### config.mk
export PLATFORM = asap7
export DESIGN_NAME = cube_scan_sequencer
export DESIGN_NICKNAME = d
export VERILOG_FILES = /design/src/rtl/cube_scan_sequencer.sv
export SDC_FILE = /design/constraint.sdc
export NUM_CORES = 1
export LEC_CHECK = 0
export ABC_AREA = 1
export BUFFER_PORTS_ARGS = -buffer_cell BUFx2_ASAP7_75t_R
export CAP_MARGIN = 15
export CORE_UTILIZATION = 55
export CORNER = TC
export CTS_BUF_LIST = BUFx8_ASAP7_75t_R
export CTS_CLUSTER_SIZE = 24
export DETAILED_ROUTE_END_ITERATION = 12
export GPL_ROUTABILITY_DRIVEN = 0
export MAX_ROUTING_LAYER = M5
export PLACE_DENSITY = 0.81
export SLEW_MARGIN = 20
export SYNTH_ARGS = -nofsm -noshare
export SYNTH_HDL_FRONTEND = slang
export SYNTH_SLANG_ARGS = --single-unit
### constraint.sdc
# times in ps, capacitances in fF
create_clock -name clock -period 400 [get_ports clock]
set_clock_uncertainty 15 [all_clocks]
set_input_delay 80 -clock clock [delete_from_list [all_inputs] [get_ports clock]]
set_output_delay 80 -clock clock [all_outputs]
set_load 5 [all_outputs]
### src/rtl/cube_scan_sequencer.sv
// Sticker scan sequencer: per slot, NUM_SAMPLES move/settle/sample rounds, a plurality vote, then a restore move.
// Optional SCAN_CONFIDENCE_EN adds a per-slot low_conf flag for votes won without a strict majority.
//
// state   | meaning
// IDLE    | waiting for start
// MOVE    | one-cycle move_req for the current sticker/sample setup step
// WAIT    | waiting for sensor_stable, timeout counting
// SAMPLE  | capture color_sample into the vote buffer
// VOTE    | plurality vote, write winner into state_out
// RESTORE | one-cycle move_req for the restore step
// RWAIT   | waiting for sensor_stable after restore
// DONE    | result held until the next start
module cube_scan_sequencer #(
    parameter int NUM_STICKERS   = 48,
    parameter int COLOR_W        = 3,
    parameter int NUM_SAMPLES    = 4,
    parameter int STABLE_TIMEOUT = 50000000
) (
    input  logic                                                clock,
    input  logic                                                reset,
    input  logic                                                start,
    input  logic                                                sensor_stable,
    input  logic [COLOR_W-1:0]                                  color_sample,
    output logic                                                move_req,
    output logic [$clog2(NUM_STICKERS+1)-1:0]                   move_sticker,
    output logic [((NUM_SAMPLES > 1) ? $clog2(NUM_SAMPLES) : 1)-1:0] move_sample,
    output logic                                                busy,
    output logic [NUM_STICKERS*COLOR_W-1:0]                     state_out,
    output logic                                                state_valid,
`ifdef SCAN_CONFIDENCE_EN
    output logic                                                scan_error,
    output logic [NUM_STICKERS-1:0]                             low_conf
`else
    output logic                                                scan_error
`endif
);

    localparam int STK_W = $clog2(NUM_STICKERS+1);
    localparam int SMP_W = (NUM_SAMPLES > 1) ? $clog2(NUM_SAMPLES) : 1;
    localparam int CNT_W = $clog2(NUM_SAMPLES+1);
    localparam int TO_W  = $clog2(STABLE_TIMEOUT+1);

    localparam logic [STK_W-1:0] LAST_STK    = STK_W'(NUM_STICKERS-1);
    localparam logic [STK_W-1:0] RESTORE_STK = STK_W'(NUM_STICKERS);
    localparam logic [SMP_W-1:0] LAST_SMP    = SMP_W'(NUM_SAMPLES-1);
    localparam logic [TO_W-1:0]  TO_LAST     = TO_W'(STABLE_TIMEOUT-1);
    localparam logic [TO_W-1:0]  TO_MAX      = TO_W'(STABLE_TIMEOUT);

    localparam logic [2:0] IDLE    = 3'd0;
    localparam logic [2:0] MOVE    = 3'd1;
    localparam logic [2:0] WAIT    = 3'd2;
    localparam logic [2:0] SAMPLE  = 3'd3;
    localparam logic [2:0] VOTE    = 3'd4;
    localparam logic [2:0] RESTORE = 3'd5;
    localparam logic [2:0] RWAIT   = 3'd6;
    localparam logic [2:0] DONE    = 3'd7;

    logic [2:0]         state;
    logic [TO_W-1:0]    timeout_cnt;
    logic [COLOR_W-1:0] sample_buf [NUM_SAMPLES];
    logic [CNT_W-1:0]   vote_cnt;
    logic [CNT_W-1:0]   best_cnt;
    logic [COLOR_W-1:0] winner;

    assign move_req = (state == MOVE) || (state == RESTORE);
    assign busy     = (state != IDLE) && (state != DONE);

    // Strict '>' while scanning ascending keeps the tied colour seen first in the buffer.
    always_comb begin
        vote_cnt = '0;
        best_cnt = '0;
        winner   = sample_buf[0];
        for (int i = 0; i < NUM_SAMPLES; i++) begin
            vote_cnt = '0;
            for (int j = 0; j < NUM_SAMPLES; j++) begin
                if (sample_buf[j] == sample_buf[i]) vote_cnt = vote_cnt + CNT_W'(1);
            end
            if (vote_cnt > best_cnt) begin
                best_cnt = vote_cnt;
                winner   = sample_buf[i];
            end
        end
    end

    always_ff @(posedge clock) begin
        if (reset) begin
            state        <= IDLE;
            move_sticker <= '0;
            move_sample  <= '0;
            state_valid  <= 1'b0;
            scan_error   <= 1'b0;
            state_out    <= '1;
            timeout_cnt  <= '0;
            for (int i = 0; i < NUM_SAMPLES; i++) sample_buf[i] <= '0;
        end else begin
            case (state)
                IDLE, DONE: begin
                    if (start) begin
                        state        <= MOVE;
                        move_sticker <= '0;
                        move_sample  <= '0;
                        state_valid  <= 1'b0;
                        scan_error   <= 1'b0;
                        state_out    <= '1;
                        timeout_cnt  <= '0;
                    end
                end
                MOVE: state <= WAIT;
                WAIT, RWAIT: begin
                    if (sensor_stable) begin
                        timeout_cnt <= '0;
                        if (state == WAIT) begin
                            state <= SAMPLE;
                        end else begin
                            state       <= DONE;
                            state_valid <= 1'b1;
                        end
                    end else begin
                        if (timeout_cnt >= TO_LAST) begin
                            state      <= DONE;
                            scan_error <= 1'b1;
                        end
                        if (timeout_cnt != TO_MAX) timeout_cnt <= timeout_cnt + TO_W'(1);
                    end
                end
                SAMPLE: begin
                    for (int i = 0; i < NUM_SAMPLES; i++) begin
                        if (move_sample == SMP_W'(i)) sample_buf[i] <= color_sample;
                    end
                    timeout_cnt <= '0;
                    if (move_sample < LAST_SMP) begin
                        move_sample <= move_sample + SMP_W'(1);
                        state       <= MOVE;
                    end else begin
                        state <= VOTE;
                    end
                end
                VOTE: begin
                    for (int k = 0; k < NUM_STICKERS; k++) begin
                        if (move_sticker == STK_W'(k)) state_out[k*COLOR_W +: COLOR_W] <= winner;
                    end
                    move_sample <= '0;
                    if (move_sticker < LAST_STK) begin
                        move_sticker <= move_sticker + STK_W'(1);
                        state        <= MOVE;
                    end else begin
                        move_sticker <= RESTORE_STK;
                        state        <= RESTORE;
                    end
                end
                RESTORE: state <= RWAIT;
                default: state <= IDLE;
            endcase
        end
    end

`ifdef SCAN_CONFIDENCE_EN
    always_ff @(posedge clock) begin
        if (reset) begin
            low_conf <= '0;
        end else if (((state == IDLE) || (state == DONE)) && start) begin
            low_conf <= '0;
        end else if (state == VOTE) begin
            for (int k = 0; k < NUM_STICKERS; k++) begin
                if (move_sticker == STK_W'(k)) low_conf[k] <= ((int'(best_cnt) * 2) <= NUM_SAMPLES);
            end
        end
    end
`endif

endmodule
### asap7_excerpts/config.mk
# From asap7/config.mk (excerpt)
# A value set with ?= is a default, which the design's own settings replace.
export DONT_USE_CELLS          = *x1p*_ASAP7* *xp*_ASAP7*
export DONT_USE_CELLS          += SDF* ICG*
export IO_PLACER_H             ?= M4
export IO_PLACER_V             ?= M5
export MIN_ROUTING_LAYER       ?= M2
export MIN_CLK_ROUTING_LAYER   ?= M4
export MAX_ROUTING_LAYER       ?= M7
### asap7_excerpts/tech.lef
# From asap7/lef/asap7_tech_1x_201209.lef (excerpt)
LAYER M2
  TYPE ROUTING ;
  DIRECTION HORIZONTAL ;
  WIDTH 0.018 ;
  PITCH 0.045 0.036 ;
END M2
LAYER M3
  TYPE ROUTING ;
  DIRECTION VERTICAL ;
  PITCH 0.036 ;
  WIDTH 0.018 ;
END M3
LAYER M4
  TYPE ROUTING ;
  DIRECTION HORIZONTAL ;
  PITCH 0.048 ;
  WIDTH 0.024 ;
END M4
LAYER M5
  TYPE ROUTING ;
  DIRECTION VERTICAL ;
  PITCH 0.048 ;
  WIDTH 0.024 ;
END M5
LAYER M6
  TYPE ROUTING ;
  DIRECTION HORIZONTAL ;
  PITCH 0.064 ;
  WIDTH 0.032 ;
END M6
LAYER M7
  TYPE ROUTING ;
  DIRECTION VERTICAL ;
  PITCH 0.064 ;
  WIDTH 0.032 ;
  TYPE ROUTING ;
  DIRECTION VERTICAL ;
END M7
# From asap7/lef/asap7sc7p5t_28_R_1x_220121a.lef (excerpt)
SITE asap7sc7p5t
  CLASS CORE ;
  SIZE 0.054 BY 0.270 ;
END asap7sc7p5t
### asap7_excerpts/setRC.tcl
# From asap7/setRC.tcl (excerpt)
# kohm/um and fF/um, for estimates until the routed wires are extracted.
set_layer_rc -layer M2 -resistance 4.62311E-02 -capacitance 1.84542E-01
set_layer_rc -layer M3 -resistance 3.63251E-02 -capacitance 1.53955E-01
set_layer_rc -layer M4 -resistance 2.03083E-02 -capacitance 1.89434E-01
set_layer_rc -layer M5 -resistance 1.93005E-02 -capacitance 1.71593E-01
set_layer_rc -layer M6 -resistance 1.18619E-02 -capacitance 1.76146E-01
set_layer_rc -layer M7 -resistance 1.25311E-02 -capacitance 1.47030E-01
set_wire_rc -signal -resistance 3.23151E-02 -capacitance 1.73323E-01
set_wire_rc -clock -resistance 5.13971E-02 -capacitance 1.44549E-01
### asap7_excerpts/cells.lib
/* Excerpt of the cell library that the flow read, with its values unchanged. Cells: for some kinds
   of gate, the type with the most total area after synthesis of run 1. Some cells of the worst
   setup path after layout of run 1 are included. Delay tables are given for some arcs of that path.
   Of an arc's conditions, only those that set its delay on the path are kept. All files have the
   units and conditions of the first. Everything else is left out. */
/* asap7/lib/NLDM/asap7sc7p5t_AO_RVT_TT_nldm_211120.lib.gz */
library (asap7sc7p5t_AO_RVT_TT_nldm_211120) {
  delay_model : table_lookup;
  capacitive_load_unit (1,ff);
  leakage_power_unit : "1pW";
  time_unit : "1ps";
  voltage_unit : "1V";
  input_threshold_pct_fall : 50;
  input_threshold_pct_rise : 50;
  nom_temperature : 25;
  nom_voltage : 0.7;
  output_threshold_pct_fall : 50;
  output_threshold_pct_rise : 50;
  slew_lower_threshold_pct_fall : 10;
  slew_lower_threshold_pct_rise : 10;
  slew_upper_threshold_pct_fall : 90;
  slew_upper_threshold_pct_rise : 90;
  operating_conditions (PVT_0P7V_25C) {
    process : 1;
    temperature : 25;
    voltage : 0.7;
  }
  cell (AO21x1_ASAP7_75t_R) {
    area : 0.08748;
    leakage_power () {
      value : 121.333;
    }
    pin (Y) {
      direction : output;
      function : "(A1 * A2) + (B)";
    }
    pin (A1) {
      direction : input;
      capacitance : 0.556025;
    }
    pin (A2) {
      direction : input;
      capacitance : 0.57002;
    }
    pin (B) {
      direction : input;
      capacitance : 0.570737;
    }
  }
}
/* asap7/lib/NLDM/asap7sc7p5t_INVBUF_RVT_TT_nldm_220122.lib.gz */
library (asap7sc7p5t_INVBUF_RVT_TT_nldm_211120) {
  cell (INVx1_ASAP7_75t_R) {
    area : 0.04374;
    leakage_power () {
      value : 51.1588;
    }
    pin (Y) {
      direction : output;
      function : "!A";
    }
    pin (A) {
      direction : input;
      capacitance : 0.619928;
    }
  }
}
/* asap7/lib/NLDM/asap7sc7p5t_OA_RVT_TT_nldm_211120.lib.gz */
library (asap7sc7p5t_OA_RVT_TT_nldm_211120) {
  cell (OAI21x1_ASAP7_75t_R) {
    area : 0.11664;
    leakage_power () {
      value : 140.085;
    }
    pin (Y) {
      direction : output;
      function : "(!A1 * !A2) + (!B)";
    }
    pin (A1) {
      direction : input;
      capacitance : 1.1124;
    }
    pin (A2) {
      direction : input;
      capacitance : 0.952497;
    }
    pin (B) {
      direction : input;
      capacitance : 1.25069;
    }
  }
}
/* asap7/lib/NLDM/asap7sc7p5t_SEQ_RVT_TT_nldm_220123.lib */
library (asap7sc7p5t_SEQ_RVT_TT_nldm_220123) {
  lu_table_template (delay_template_7x7) {
    variable_1 : input_net_transition;
    variable_2 : total_output_net_capacitance;
  }
  cell (DFFHQNx1_ASAP7_75t_R) {
    area : 0.2916;
    leakage_power () {
      value : 229.737;
    }
    pin (QN) {
      direction : output;
      function : "IQN";
    }
    pin (CLK) {
      direction : input;
      capacitance : 0.474736;
    }
    pin (D) {
      direction : input;
      capacitance : 0.558822;
    }
    ff (IQN,IQNN) {
      clocked_on : "CLK";
      next_state : "!D";
    }
  }
  cell (DFFHQNx2_ASAP7_75t_R) {
    area : 0.30618;
    pin (QN) {
      direction : output;
      function : "IQN";
      timing () {
        related_pin : "CLK";
        timing_sense : non_unate;
        timing_type : rising_edge;
        cell_fall (delay_template_7x7) {
          index_1 ("5, 10, 20, 40, 80, 160, 320");
          index_2 ("1.44, 2.88, 5.76, 11.52, 23.04, 46.08, 92.16");
          values ( \
            "56.9558, 62.9899, 72.3888, 86.116, 108.148, 147.468, 223.07", \
            "58.7106, 64.7409, 74.138, 87.8668, 109.908, 149.25, 224.819", \
            "62.0202, 68.0518, 77.445, 91.1746, 113.219, 152.559, 228.128", \
            "67.6857, 73.7106, 83.1076, 96.8401, 118.874, 158.205, 233.794", \
            "75.4957, 81.5261, 90.9239, 104.661, 126.75, 166.058, 241.624", \
            "85.8979, 91.923, 101.313, 115.049, 137.086, 176.45, 252.002", \
            "99.8237, 105.834, 115.222, 128.96, 151.034, 190.395, 266.077" \
          );
        }
      }
    }
    pin (CLK) {
      direction : input;
      capacitance : 0.474859;
    }
    pin (D) {
      direction : input;
      capacitance : 0.559029;
    }
    ff (IQN,IQNN) {
      clocked_on : "CLK";
      next_state : "!D";
    }
  }
}
/* asap7/lib/NLDM/asap7sc7p5t_SIMPLE_RVT_TT_nldm_211120.lib.gz */
library (asap7sc7p5t_SIMPLE_RVT_TT_nldm_211120) {
  lu_table_template (delay_template_7x7_x1) {
    variable_1 : input_net_transition;
    variable_2 : total_output_net_capacitance;
  }
  cell (NAND2x1_ASAP7_75t_R) {
    area : 0.08748;
    leakage_power () {
      value : 91.2355;
    }
    pin (Y) {
      direction : output;
      function : "(!A) + (!B)";
    }
    pin (A) {
      direction : input;
      capacitance : 0.990183;
    }
    pin (B) {
      direction : input;
      capacitance : 0.990331;
    }
  }
  cell (NAND3x2_ASAP7_75t_R) {
    area : 0.2916;
    pin (Y) {
      direction : output;
      function : "(!A) + (!B) + (!C)";
      timing () {
        related_pin : "C";
        timing_sense : negative_unate;
        timing_type : combinational;
        cell_rise (delay_template_7x7_x1) {
          index_1 ("5, 10, 20, 40, 80, 160, 320");
          index_2 ("1.44, 2.88, 5.76, 11.52, 23.04, 46.08, 92.16");
          values ( \
            "14.5076, 17.5812, 23.5632, 35.2645, 58.4148, 104.483, 196.459", \
            "16.2446, 19.3712, 25.4416, 37.1671, 60.2632, 106.31, 198.269", \
            "19.8865, 22.8768, 28.9642, 40.6986, 63.8066, 109.8, 201.717", \
            "26.763, 30.3928, 36.5125, 48.3052, 71.2687, 117.088, 208.918", \
            "37.1253, 41.7098, 49.9262, 63.3462, 86.698, 132.53, 224.013", \
            "51.8465, 57.9466, 69.4305, 87.5269, 116.533, 163.025, 253.847", \
            "74.2988, 82.8492, 97.5726, 121.393, 161.197, 221.736, 315.559" \
          );
        }
      }
    }
    pin (A) {
      direction : input;
      capacitance : 2.64384;
    }
    pin (B) {
      direction : input;
      capacitance : 2.58437;
    }
    pin (C) {
      direction : input;
      capacitance : 2.38467;
    }
  }
  cell (XOR2x2_ASAP7_75t_R) {
    area : 0.16038;
    pin (Y) {
      direction : output;
      function : "(A * !B) + (!A * B)";
      timing () {
        related_pin : "A";
        timing_sense : negative_unate;
        timing_type : combinational;
        when : "B";
        cell_rise (delay_template_7x7_x1) {
          index_1 ("5, 10, 20, 40, 80, 160, 320");
          index_2 ("1.44, 2.88, 5.76, 11.52, 23.04, 46.08, 92.16");
          values ( \
            "32.1664, 35.9781, 42.4961, 54.3811, 77.389, 123.055, 214.219", \
            "33.7981, 37.603, 44.1245, 56.008, 79.0165, 124.686, 215.851", \
            "37.0541, 40.8184, 47.3287, 59.2474, 82.2672, 127.932, 219.091", \
            "42.2355, 46.0374, 52.5525, 64.4496, 87.4534, 133.127, 224.293", \
            "49.7168, 53.4988, 60.0022, 71.8853, 94.9062, 140.581, 231.742", \
            "60.4818, 64.2792, 70.7983, 82.6947, 105.759, 151.316, 242.581", \
            "75.8531, 79.6903, 86.2592, 98.2232, 121.258, 166.924, 257.978" \
          );
        }
      }
    }
    pin (A) {
      direction : input;
      capacitance : 0.920837;
    }
    pin (B) {
      direction : input;
      capacitance : 0.972031;
    }
  }
}
; ---- Word level (Yosys, flattened, before mapping)
; Memory sizes are Yosys's and may differ from the RTL's.
; Index checks and enable logic that the tools add are counted.
; W data, S select, Z words.
[op_classes]
n_bitwise = 4
n_eq_ne = 127
n_mux = 114
reduce_logical = 66
addsub = 14
order_cmp = 7
[ops]
columns = operator, count
row1 = $pmux W144 S2, 1
row2 = $mux W3, 72
row3 = $reduce_and A3 Y1, 50
row4 = $mux W144, 1
row5 = $ne A2 B2 Y1 const B, 54
row6 = $eq A6 B5 Y1 const B, 16
row7 = $eq A6 B6 Y1 const B, 16
row8 = $mux W26, 3
row9 = $pmux W26 S3, 1
row10 = $eq A6 B4 Y1 const B, 8
row11 = $eq A3 B3 Y1, 12
row12 = $add A3 B1 Y3 const B, 11
row13 = $add A26 B1 Y26 const B, 1
row14 = $ge A26 B26 Y1 const B, 1
row15 = $mux W1, 26
row16 = $ne A26 B26 Y1 const B, 1
row17 = $eq A6 B3 Y1 const B, 4
row18 = $pmux W3 S6, 1
row19 = $eq A3 B3 Y1 const B, 4
row20 = $eq A6 B2 Y1 const B, 2
row21 = $mux W6, 2
row22 = $pmux W6 S2, 1
row23 = $gt A3 B3 Y1, 3
row24 = $ne A3 B3 Y1 const B, 3
row25 = other kinds (24), 38
[totals]
mem_count = 1
out_inout_bits = 156
ram_bits = 12
wordCells = 387
input_bits = 7
reg_bits = 183
[mem_list]
columns = name, words, word_bits, rd, rd_ports_with_merged_regs, write_ports, line_no
row1 = sample_buf, 4, 3, 4, 0, 4, 60  ; logic [COLOR_W-1:0] sample_buf [NUM_SAMPLES];

; ---- Longest topological paths before layout
; Gate-level depths: netlist of run 1.
; An unclocked memory read counts as a cell.
[depth]
ltp_word = 17
mapped_depth = 12
mapped_depth_nobuf = 10

; ---- Worst setup path before layout of run 1
; Ideal clock, no wire load.
[synth_timing]
path_kind = reg-to-reg
from = mem sample_buf[1][2]
to = reg state_out[67]
setup_ps = 20.2
stages_incl_launch_ff = 12
period_less_slack_ps = 359.7
setup_slack_ps = 40.3
n_path_buf = 3
t_arrival_ps = 324.6
path_cell_list = DFFHQNx1 BUFx4f XNOR2x1 NAND3x2 NOR2x2 OAI21x1 NOR3x2 AOI21x1 BUFx6f BUFx12f OAI21x1 NAND2x2
[synth_lines]
columns = element, line_no
row1 = start: declaration, 60
row2 = end signal: indexed assignment, 140  ; if (move_sticker == STK_W'(k)) state_out[k*COLOR_W +: COLOR_W] <= winner;
row3 = end: declaration, 28  ; output logic [NUM_STICKERS*COLOR_W-1:0] state_out,

; ---- The excerpt's cells in the synthesized netlist of run 1
[synth_cell_usage]
columns = cell, count, area_um2
row1 = DFFHQNx1, 195, 56.862
row2 = OAI21x1, 162, 18.896
row3 = NAND2x1, 163, 14.259
row4 = INVx1, 207, 9.054
row5 = AO21x1, 70, 6.124
row6 = XOR2x2, 18, 2.887
row7 = NAND3x2, 4, 1.166
row8 = other types (28), 536, 58.145
row9 = all cells, 1355, 167.393

; ---- Worst setup path after layout of run 1, arc by arc
; With extracted wires. A load is pins plus wire; the timer also models wire resistance, so a delay can differ from the table's value at that load.
[layout_launch]
path_kind = reg-to-reg
launch_clock_arrival_ps = 66.8
[layout_arcs]
columns = cell, pins, edge_in_out, wire_delay_in_ps, input_slew_ps, load_cap_fF, arc_delay_ps
row1 = DFFHQNx2, CLK -> QN, rise -> fall, 0.0, 22.1, 7.18, 81.1
row2 = XOR2x2, A -> Y, fall -> rise, 1.0, 46.9, 2.52, 46.2
row3 = NOR3x2, C -> Y, rise -> fall, 0.3, 18.0, 5.61, 23.5
row4 = NAND2x2, B -> Y, fall -> rise, 0.3, 30.3, 2.67, 19.2
row5 = AOI21x1, A1 -> Y, rise -> fall, 0.2, 21.6, 7.85, 33.6
row6 = NAND3x2, C -> Y, fall -> rise, 0.6, 55.9, 3.11, 35.4
row7 = OAI21x1, A2 -> Y, rise -> fall, 0.2, 35.6, 2.69, 20.3
row8 = BUFx6f, A -> Y, fall -> fall, 0.2, 35.0, 37.09, 33.2
row9 = OAI21x1, A1 -> Y, fall -> rise, 28.7, 99.9, 2.12, 38.0
row10 = NAND2x2, B -> Y, rise -> fall, 0.2, 44.7, 0.62, 11.0
[layout_path_end]
t_arrival_ps = 440.1
required_ps = 445.6
setup_slack_ps = 5.5

==> run_results.csv, run 1 <==
group,metric,value,unit
sta,finalHoldViolCount,0,
floorplan,die_y,19.4,um
status,status,"finished clean",
global_routing,busiest_layer,"M2",
sta,slew_viol_final,0,
cts,cts_max_level,4,
cts,path_clk_slew,22,ps
yosys,yosys_warnings,1,
critical_path,startpoint,"sample_buf[1][1]",
final_layout,insertedDiodeCount,0,
cts,cts.root.buffer_cell,"BUFx8",
job,maxCapViolCount,0,
yosys,syn_avg_cell_area,0.124,um2
floorplan,die_w,19.4,um
sta,tightestPinTransition,220,ps
yosys,ys_types,35,
final_layout,drive_gt1_frac,0.352,
yosys,seq_area_frac_synth,0.340,
place,dp.cells,1589,
routing,vias,11500,
routing,ant_nets,0,
floorplan,rows,64,
critical_path,worst_setup_path_end_kind,"flip-flop",
sta,fin_ws,5.53,ps
power_and_ir_drop,peakVddDrop,4080,uV
floorplan,start_util,0.557,
critical_path,arrival,440,ps
final_layout,layout_commonest_cell,"INVx1",
final_layout,nets,1490,
routing,firstDrtPassIters,4,
yosys,synthesis.area,167,um2
sta,relSlewSlack,0.313,
routing,drtIter0Drc,288,
routing,route.detailed.drc,0,
global_routing,grt_max_degree,83,
place,portBuffers,162,
place,place_ws,10.8,ps
place,dp_hpwl,2.40,mm
yosys,synth_async_sr_flop_share,0,
sta,holdWs,18.1,ps
sta,fmax,2.54,GHz
critical_path,required,446,ps
critical_path,r2r_start,"sample_buf[1][1]",
floorplan,io_pins,163,
cts,cts_tree,"built",
critical_path,critical-path-max-stage-delay,81,ps
cts,clock_path_buffers,2,
final_layout,layout_common_cells,"INVx1, DFFHQNx1, NAND2x1",
power_and_ir_drop,p_per_area,13200,mW/mm2
sta,fin_crit_sh,0.986,
worst_hold_path,hp-start,"color_sample[2]",
yosys,synth_nets,1362,
sta,fin_setup_tns,0,ps
yosys,ys_seq_elements,195,
power_and_ir_drop,leakagePower,0.171,uW
critical_path,cp_slowest_cell,"DFFHQNx2",
critical_path,worstPathMaxFanout,28,
global_routing,grt_usage,0.136,
global_routing,grt_use_m2,0.245,
global_routing,grt_pass1_vias,10700,
global_routing,grt_first_pass_wirelength,5.22,mm
routing,avgRoutedWirePerCell,2.01,um
worst_hold_path,hold_class,"input pin to flip-flop",
global_routing,m3_usage,0.216,
floorplan,dieArea,378,um2
global_routing,gr-total-overflow,0,
cts,numCtsBuffers,17,
cts,clock_sinks,195,
sta,period_needed,394,ps
critical_path,critPathTopFamily,"compound AO/OA/AOI/OAI gates",
yosys,synthFlopType,"DFFHQNx1",
cts,clk_latency,69,ps
critical_path,path_buf_inv,1,
critical_path,worstSetupPathType,"flip-flop to flip-flop",
final_layout,final_cells,1624,
global_routing,m4_usage,0.0208,
sta,setup_viol,0,
power_and_ir_drop,report.power.total,2440,uW
critical_path,cp_cell_sequence,"XOR2x2, NOR3x2, NAND2x2, AOI21x1, NAND3x2, OAI21x1, BUFx6f, OAI21x1, NAND2x2",
critical_path,startpoint_type,"flip-flop",
yosys,synth_cells,1355,
floorplan,core,300,um2
routing,finalWirelength,3.27,mm
routing,viasPerCell,7.07,
final_layout,area_delta_synth_final,9.84,%
kinds of logic after synthesis:
| family | share of synthesized area |
|---|---|
| DFF | 0.340 |
| and+or+nand+nor | 0.251 |
| buffers and inverters | 0.105 |
| xor gates and xnor gates | 0.0293 |
| AOI/OAI and AO/OA | 0.276 |
registers in the layout, indices dropped and copies added, names as in the netlist:
signal,cells
move_sample,2
state,3
state_valid,1
timeout_cnt,26
move_sticker,6
scan_error,1
state_out,144
sample_buf,12
final timing paths:
path	endpoint	cells past startpoint	slack, ps
min reg2reg	scan_error	1	50
max reg2reg	state_out[33]	9	6
min	sample_buf[1][2]	2	18
max	state_out[33]	9	6
power by group:
part | switching [uW] | internal (uW)
Combinational | 727 | 446
Clock | 231 | 166
Sequential | 76.8 | 788
Total | 1030 | 1400
cell type report:
cell class	instances	area, um2
clock buffers	17	2.97
fillers	1576	117
multi-input cells	868	93.0
inverters	212	9.39
well taps	128	3.73
flip-flops and latches	195	57.0
repair buffers	189	15.3
clock inverters	15	2.52
cell usage after synthesis (6+ instances only):
| master | n | area (um2) |
|---|---|---|
| BUFx3 | 13 | 1.14 |
| AND2x4 | 22 | 3.21 |
| XNOR2x2 | 6 | 0.962 |
| NOR3x1 | 8 | 1.28 |
| OA21x2 | 153 | 15.6 |
| NAND2x1 | 163 | 14.3 |
| AOI21x1 | 26 | 3.03 |
| OR3x1 | 6 | 0.525 |
| NAND2x2 | 32 | 4.67 |
| AO22x1 | 12 | 1.57 |
| AND3x1 | 45 | 3.94 |
| DFFHQNx1 | 195 | 56.9 |
| XNOR2x1 | 6 | 1.05 |
| AND2x2 | 48 | 4.20 |
| OAI21x1 | 162 | 18.9 |
| BUFx2 | 44 | 3.21 |
| AO21x1 | 70 | 6.12 |
| BUFx4f | 7 | 0.816 |
| BUFx6f | 10 | 1.46 |
| XOR2x2 | 18 | 2.89 |
| NOR2x1 | 54 | 4.72 |
| BUFx12f | 6 | 1.57 |
| INVx1 | 207 | 9.05 |
| NAND3x1 | 10 | 1.60 |
timing repair:
action,4_1_cts,5_1_grt
resized for setup,0,10
hold buffers,0,0
endpoints found under the setup margin,0,62
setup buffers,0,3
metal layers:
metal | wire length, um | part of all wire
M2 | 1280 | 0.39
M6 | 0 | 0
M3 | 1630 | 0.50
M7 | 0 | 0
M5 | 89 | 0.027
M4 | 268 | 0.082
metrics by stage:
stage | utilization | instance area, um2
after global placement | 0.592 | 178
after detailed placement | 0.592 | 178
after floorplan | - | 167
final | 0.612 | 184
after global routing | 0.612 | 184
after CTS | 0.610 | 183
No activity file was read; power rests on OpenSTA's default activity.
==> inputs of run 2 (changes only) <==
REMOVE_ABC_BUFFERS = 1   (was default)
==> run_results.csv, run 2 (synthesis gave the netlist of run 1 again) <==
group,metric,value,unit
status,status,"finished clean",
place,dp_hpwl,2.43,mm
worst_hold_path,hp-start,"color_sample[2]",
routing,finalWirelength,3.28,mm
floorplan,rows,64,
sta,setup_viol,0,
sta,fmax,2.58,GHz
critical_path,worst_setup_path_end_kind,"flip-flop",
final_layout,drive_gt1_frac,0.353,
cts,clock_sinks,195,
critical_path,arrival,426,ps
sta,fin_crit_sh,0.968,
routing,viasPerCell,7.05,
cts,clk_latency,68,ps
sta,tightestPinTransition,285,ps
sta,finalHoldViolCount,0,
final_layout,seq_area,56.9,um2
routing,route.detailed.drc,0,
cts,clock_path_buffers,2,
worst_hold_path,hold_depth,2,
critical_path,reg2reg_slack,13,ps
sta,fin_ws,12.8,ps
worst_hold_path,hold_class,"input pin to flip-flop",
final_layout,largest_register_ffs,144,
floorplan,io_pins,163,
place,place_ws,8.38,ps
power_and_ir_drop,report.power.total,2420,uW
cts,cts.root.buffer_cell,"BUFx8",
sta,period_needed,387,ps
floorplan,core,300,um2
critical_path,r2r_cells,10,
final_layout,nets,1498,
final_layout,n_fill_cell,1525,
final_layout,insertedDiodeCount,0,
sta,rsz0062_at_grt,"no",
global_routing,gr-total-overflow,0,
cts,numCtsBuffers,17,
global_routing,grt_usage,0.137,
global_routing,grt_first_pass_wirelength,5.26,mm
critical_path,r2r_start,"sample_buf[1][2]",
floorplan,die_w,19.4,um
routing,avgRoutedWirePerCell,2.01,um
place,portBuffers,162,
cts,cts_tree,"built",
routing,vias,11500,
routing,drtIter0Drc,223,
sta,slew_viol_final,0,
final_layout,multi_input_area,93.0,um2
final_layout,layout_common_cells,"INVx1, DFFHQNx1, NAND2x1",
global_routing,grt_max_degree,113,
critical_path,r2r-end,"state_out[2]",
sta,relSlewSlack,0.109,
global_routing,grt_pass1_vias,10500,
routing,ant_nets,0,
critical_path,worstPathMaxFanout,30,
cts,cts_max_level,4,
job,maxCapViolCount,0,
cts,holdBufCountCts,0,
power_and_ir_drop,p_per_area,13200,mW/mm2
floorplan,dieArea,378,um2
place,placed_area,179,um2
floorplan,die_y,19.4,um
cts,path_clk_slew,21,ps
power_and_ir_drop,leakagePower,0.171,uW
final_layout,fin_area,184,um2
routing,firstDrtPassIters,3,
critical_path,startpoint_type,"flip-flop",
final_layout,reg_top3,"state_out (144), timeout_cnt (26), sample_buf (12)",
power_and_ir_drop,peakVddDrop,3450,uV
floorplan,start_util,0.557,
critical_path,worstSetupPathType,"flip-flop to flip-flop",
critical_path,required,439,ps
final_layout,area_delta_synth_final,9.93,%
final_layout,top_register,"state_out",
worst_hold_path,whs_endpoint,"sample_buf[1][2]",
final_layout,layout_commonest_cell,"INVx1",
-- run 2: critical path, cell delays in order, from the launching register on --
cell and delay (ps):
DFFHQNx2 82, XOR2x2 48, NOR3x2 22, NAND2x2 18
AOI21x1 33, NAND2x2 31, NAND2x1 14, AOI21x1 20
BUFx6f 41, OAI21x1 24, NAND2x2 14
-- run 2: worst max path at each step --
stage                     startpoint             end  slack (ps)  cells after the start
finish              sample_buf[1][2]    state_out[2]          13                     10
floorplan                      reset  timeout_cnt[6]        -242                      4
detailed placement  sample_buf[1][2]    state_out[2]           8                     10
global route        sample_buf[1][2]  state_out[127]           1                     10
CTS                 sample_buf[1][2]    state_out[2]           7                     10
global placement    sample_buf[1][2]    state_out[2]          15                     10
-- run 2: metal layers --
metal / vias to the layer above / wire (um) / global-route usage
M1: 4583 / - / -
M2: 6249 / 1350 / 0.254
M6: 0 / 0 / -
M4: 98 / 247 / 0.0239
M3: 576 / 1590 / 0.210
M7: - / 0 / -
M5: 0 / 91 / 0.0244
-- run 2: area by class of cell --
class / instances / share of cell area
multi-input combinational: 868 / 0.505
sequential: 195 / 0.309
timing repair buffer: 197 / 0.0862
inverter: 212 / 0.0510
tap: 128 / 0.0203
clock buffer: 17 / 0.0162
clock inverter: 15 / 0.0116
-- run 2: stage by stage --
stage                     hold slack, ps   util  std cells  setup TNS [ps]
after global routing                16.2  0.612       1632               0
after floorplan                     42.5      -       1275          -29176
after CTS                           18.7  0.612       1631               0
final                               20.4  0.612       1632               0
after global placement              50.3  0.595       1599               0
after detailed placement            49.6  0.595       1599               0
-- run 2: report_power, final --
part	internal (uW)	switching, uW
combinational	447	727
clock	163	221
sequential	789	76.9
total	1400	1020
-- run 2: what timing repair did --
item / in CTS / in global routing
setup buffers: 0 / 1
gates resized for setup: 0 / 6
setup endpoints to repair: 0 / 39
hold endpoints to repair: 0 / 0
==> inputs of run 3 (changes only) <==
BUFFER_PORTS_ARGS = -buffer_cell BUFx3_ASAP7_75t_R   (was -buffer_cell BUFx2_ASAP7_75t_R)
CAP_MARGIN = default   (was 15)
CORE_UTILIZATION = 40   (was 55)
PLACE_DENSITY = 0.63   (was 0.81)
==> run_results.csv, run 3 (synthesis gave the netlist of run 1 again) <==
group,metric,value,unit
power_and_ir_drop,comb_power_share,0.493,
routing,vias,11300,
power_and_ir_drop,pwr-share-clk,0.157,
power_and_ir_drop,leakagePower,0.182,uW
floorplan,core,413,um2
routing,drtIter0Drc,133,
final_layout,area_delta_synth_final,11.4,%
final_layout,n_fill_cell,2132,
sta,setup_viol,0,
power_and_ir_drop,p_seq_frac,0.350,
power_and_ir_drop,power_switching,1020,uW
status,status,"finished clean",
cts,cts_tree,"built",
final_layout,largest_register_ffs,144,
critical_path,required,439,ps
floorplan,io_pins,163,
worst_hold_path,whs_endpoint,"sample_buf[1][2]",
final_layout,reg_top3,"state_out (144), timeout_cnt (26), sample_buf (12)",
cts,clock_sinks,195,
place,portBuffers,162,
final_layout,layout_common_cells,"INVx1, DFFHQNx1, BUFx3",
critical_path,reg2reg_slack,10,ps
cts,numCtsBuffers,17,
floorplan,rows,75,
final_layout,top_register,"state_out",
cts,cts.root.buffer_cell,"BUFx8",
routing,viasPerCell,6.87,
critical_path,startpoint_type,"flip-flop",
cts,path_clk_slew,19,ps
place,place_ws,13.5,ps
global_routing,gr-total-overflow,0,
power_and_ir_drop,p_per_area,13300,mW/mm2
cts,clk_latency,66,ps
critical_path,r2r-end,"state_out[102]",
global_routing,grt_first_pass_wirelength,5.60,mm
routing,avgRoutedWirePerCell,2.16,um
critical_path,worstPathMaxFanout,28,
power_and_ir_drop,peakVddDrop,3750,uV
sta,tightestPinTransition,133,ps
global_routing,grt_pass1_vias,10500,
critical_path,r2r_start,"sample_buf[0][2]",
sta,fin_crit_sh,0.976,
floorplan,die_w,22.5,um
global_routing,grt_max_degree,53,
power_and_ir_drop,p_sw_frac,0.413,
critical_path,r2r_cells,10,
worst_hold_path,hold_class,"input pin to flip-flop",
worst_hold_path,hold_depth,2,
final_layout,insertedDiodeCount,0,
floorplan,die_y,22.5,um
routing,route.detailed.drc,0,
final_layout,drive_gt1_frac,0.350,
cts,cts_max_level,4,
sta,period_needed,390,ps
routing,firstDrtPassIters,4,
sta,fmax,2.56,GHz
floorplan,start_util,0.405,
sta,relSlewSlack,0.585,
sta,fin_ws,9.75,ps
worst_hold_path,hp-start,"color_sample[2]",
sta,finalHoldViolCount,0,
power_and_ir_drop,power.internal,1450,uW
final_layout,nets,1492,
cts,holdBufCountCts,0,
global_routing,grt_usage,0.112,
final_layout,final_cells,1646,
critical_path,worst_setup_path_end_kind,"flip-flop",
sta,slew_viol_final,0,
job,maxCapViolCount,0,
cts,clock_path_buffers,2,
routing,finalWirelength,3.56,mm
final_layout,layout_commonest_cell,"INVx1",
critical_path,worstSetupPathType,"flip-flop to flip-flop",
place,dp.cells,1615,
floorplan,dieArea,504,um2
critical_path,arrival,429,ps
place,dp_hpwl,2.61,mm
routing,ant_nets,0,
[run 3: cell count changes in the layout (fill, tap and decap cells not counted), moves of 2 or more]
| cell | delta |
|---|---|
| BUFx24 | +3 |
| CKINVDCx5p33 | -4 |
| BUFx8 | +2 |
| BUFx3 | +157 |
| BUFx2 | -162 |
| BUFx6f | -3 |
| INVx6 | +2 |
| INVx5 | -2 |
[run 3: layer usage]
| metal | vias up | wire length, um | part of all wire | global-route usage |
|---|---|---|---|---|
| M7 | - | 0 | 0 | - |
| M6 | 0 | 0 | 0 | - |
| M5 | 0 | 81 | 0.023 | 0.0183 |
| M4 | 97 | 200 | 0.056 | 0.0214 |
| M3 | 385 | 1700 | 0.48 | 0.167 |
| M2 | 6252 | 1570 | 0.44 | 0.212 |
| M1 | 4570 | - | - | - |
[run 3: final cells by class]
type	count	area, um2	share of cell area
inverter	212	9.39	0.0504
clock inverter	11	0.991	0.00532
timing repair buffer	191	18.5	0.0990
sequential	195	56.9	0.305
tap	150	4.37	0.0235
multi-input combinational	868	93.0	0.499
clock buffer	19	3.32	0.0178
[run 3: how the worst max path moves through the flow]
stage,endpoint,slack (ps),cells past startpoint,startpoint
after global placement,state_out[54],19,10,sample_buf[1][0]
final,state_out[102],10,10,sample_buf[0][2]
after detailed placement,state_out[102],13,10,sample_buf[1][2]
after floorplan,timeout_cnt[6],-242,4,reset
after CTS,state_out[102],16,10,sample_buf[1][0]
after global routing,state_out[102],-0.004,10,sample_buf[1][0]
[run 3: per-stage QoR]
stage	instance area, um2	hold slack (ps)	total power (uW)	setup TNS [ps]	util
3_5_place_dp	182	49.9	2120	0	0.440
6_report	186	19.5	2470	0	0.451
3_3_place_gp	182	51.3	2110	0	0.440
2_1_floorplan	159	42.5	1840	-29176	-
5_1_grt	186	15.6	2560	-0.00355	0.451
4_1_cts	186	18.7	2490	0	0.451
[run 3: what timing repair did]
| action | in CTS | in global routing |
|---|---|---|
| setup endpoints to repair | 0 | 20 |
| resized for setup | 0 | 5 |
| setup buffers | 0 | 1 |
[run 3: critical path, stage by stage (launching register included)]
cell and delay [ps]:
DFFHQNx1 77, XOR2x2 47, NOR3x1 26, NOR2x2 21
AOI21x1 32, NAND2x2 30, NAND2x1 14, AOI21x1 20
BUFx6f 32, OAI21x1 26, NAND2x2 14
[run 3: power groups by stage]
stage          combinational, uW  clock [uW]  sequential (uW)
2_1_floorplan                966           0              874
3_3_place_gp                1220           0              891
3_5_place_dp                1220           0              890
4_1_cts                     1230         395              867
5_1_grt                     1270         412              874
6_report                    1220         388              867
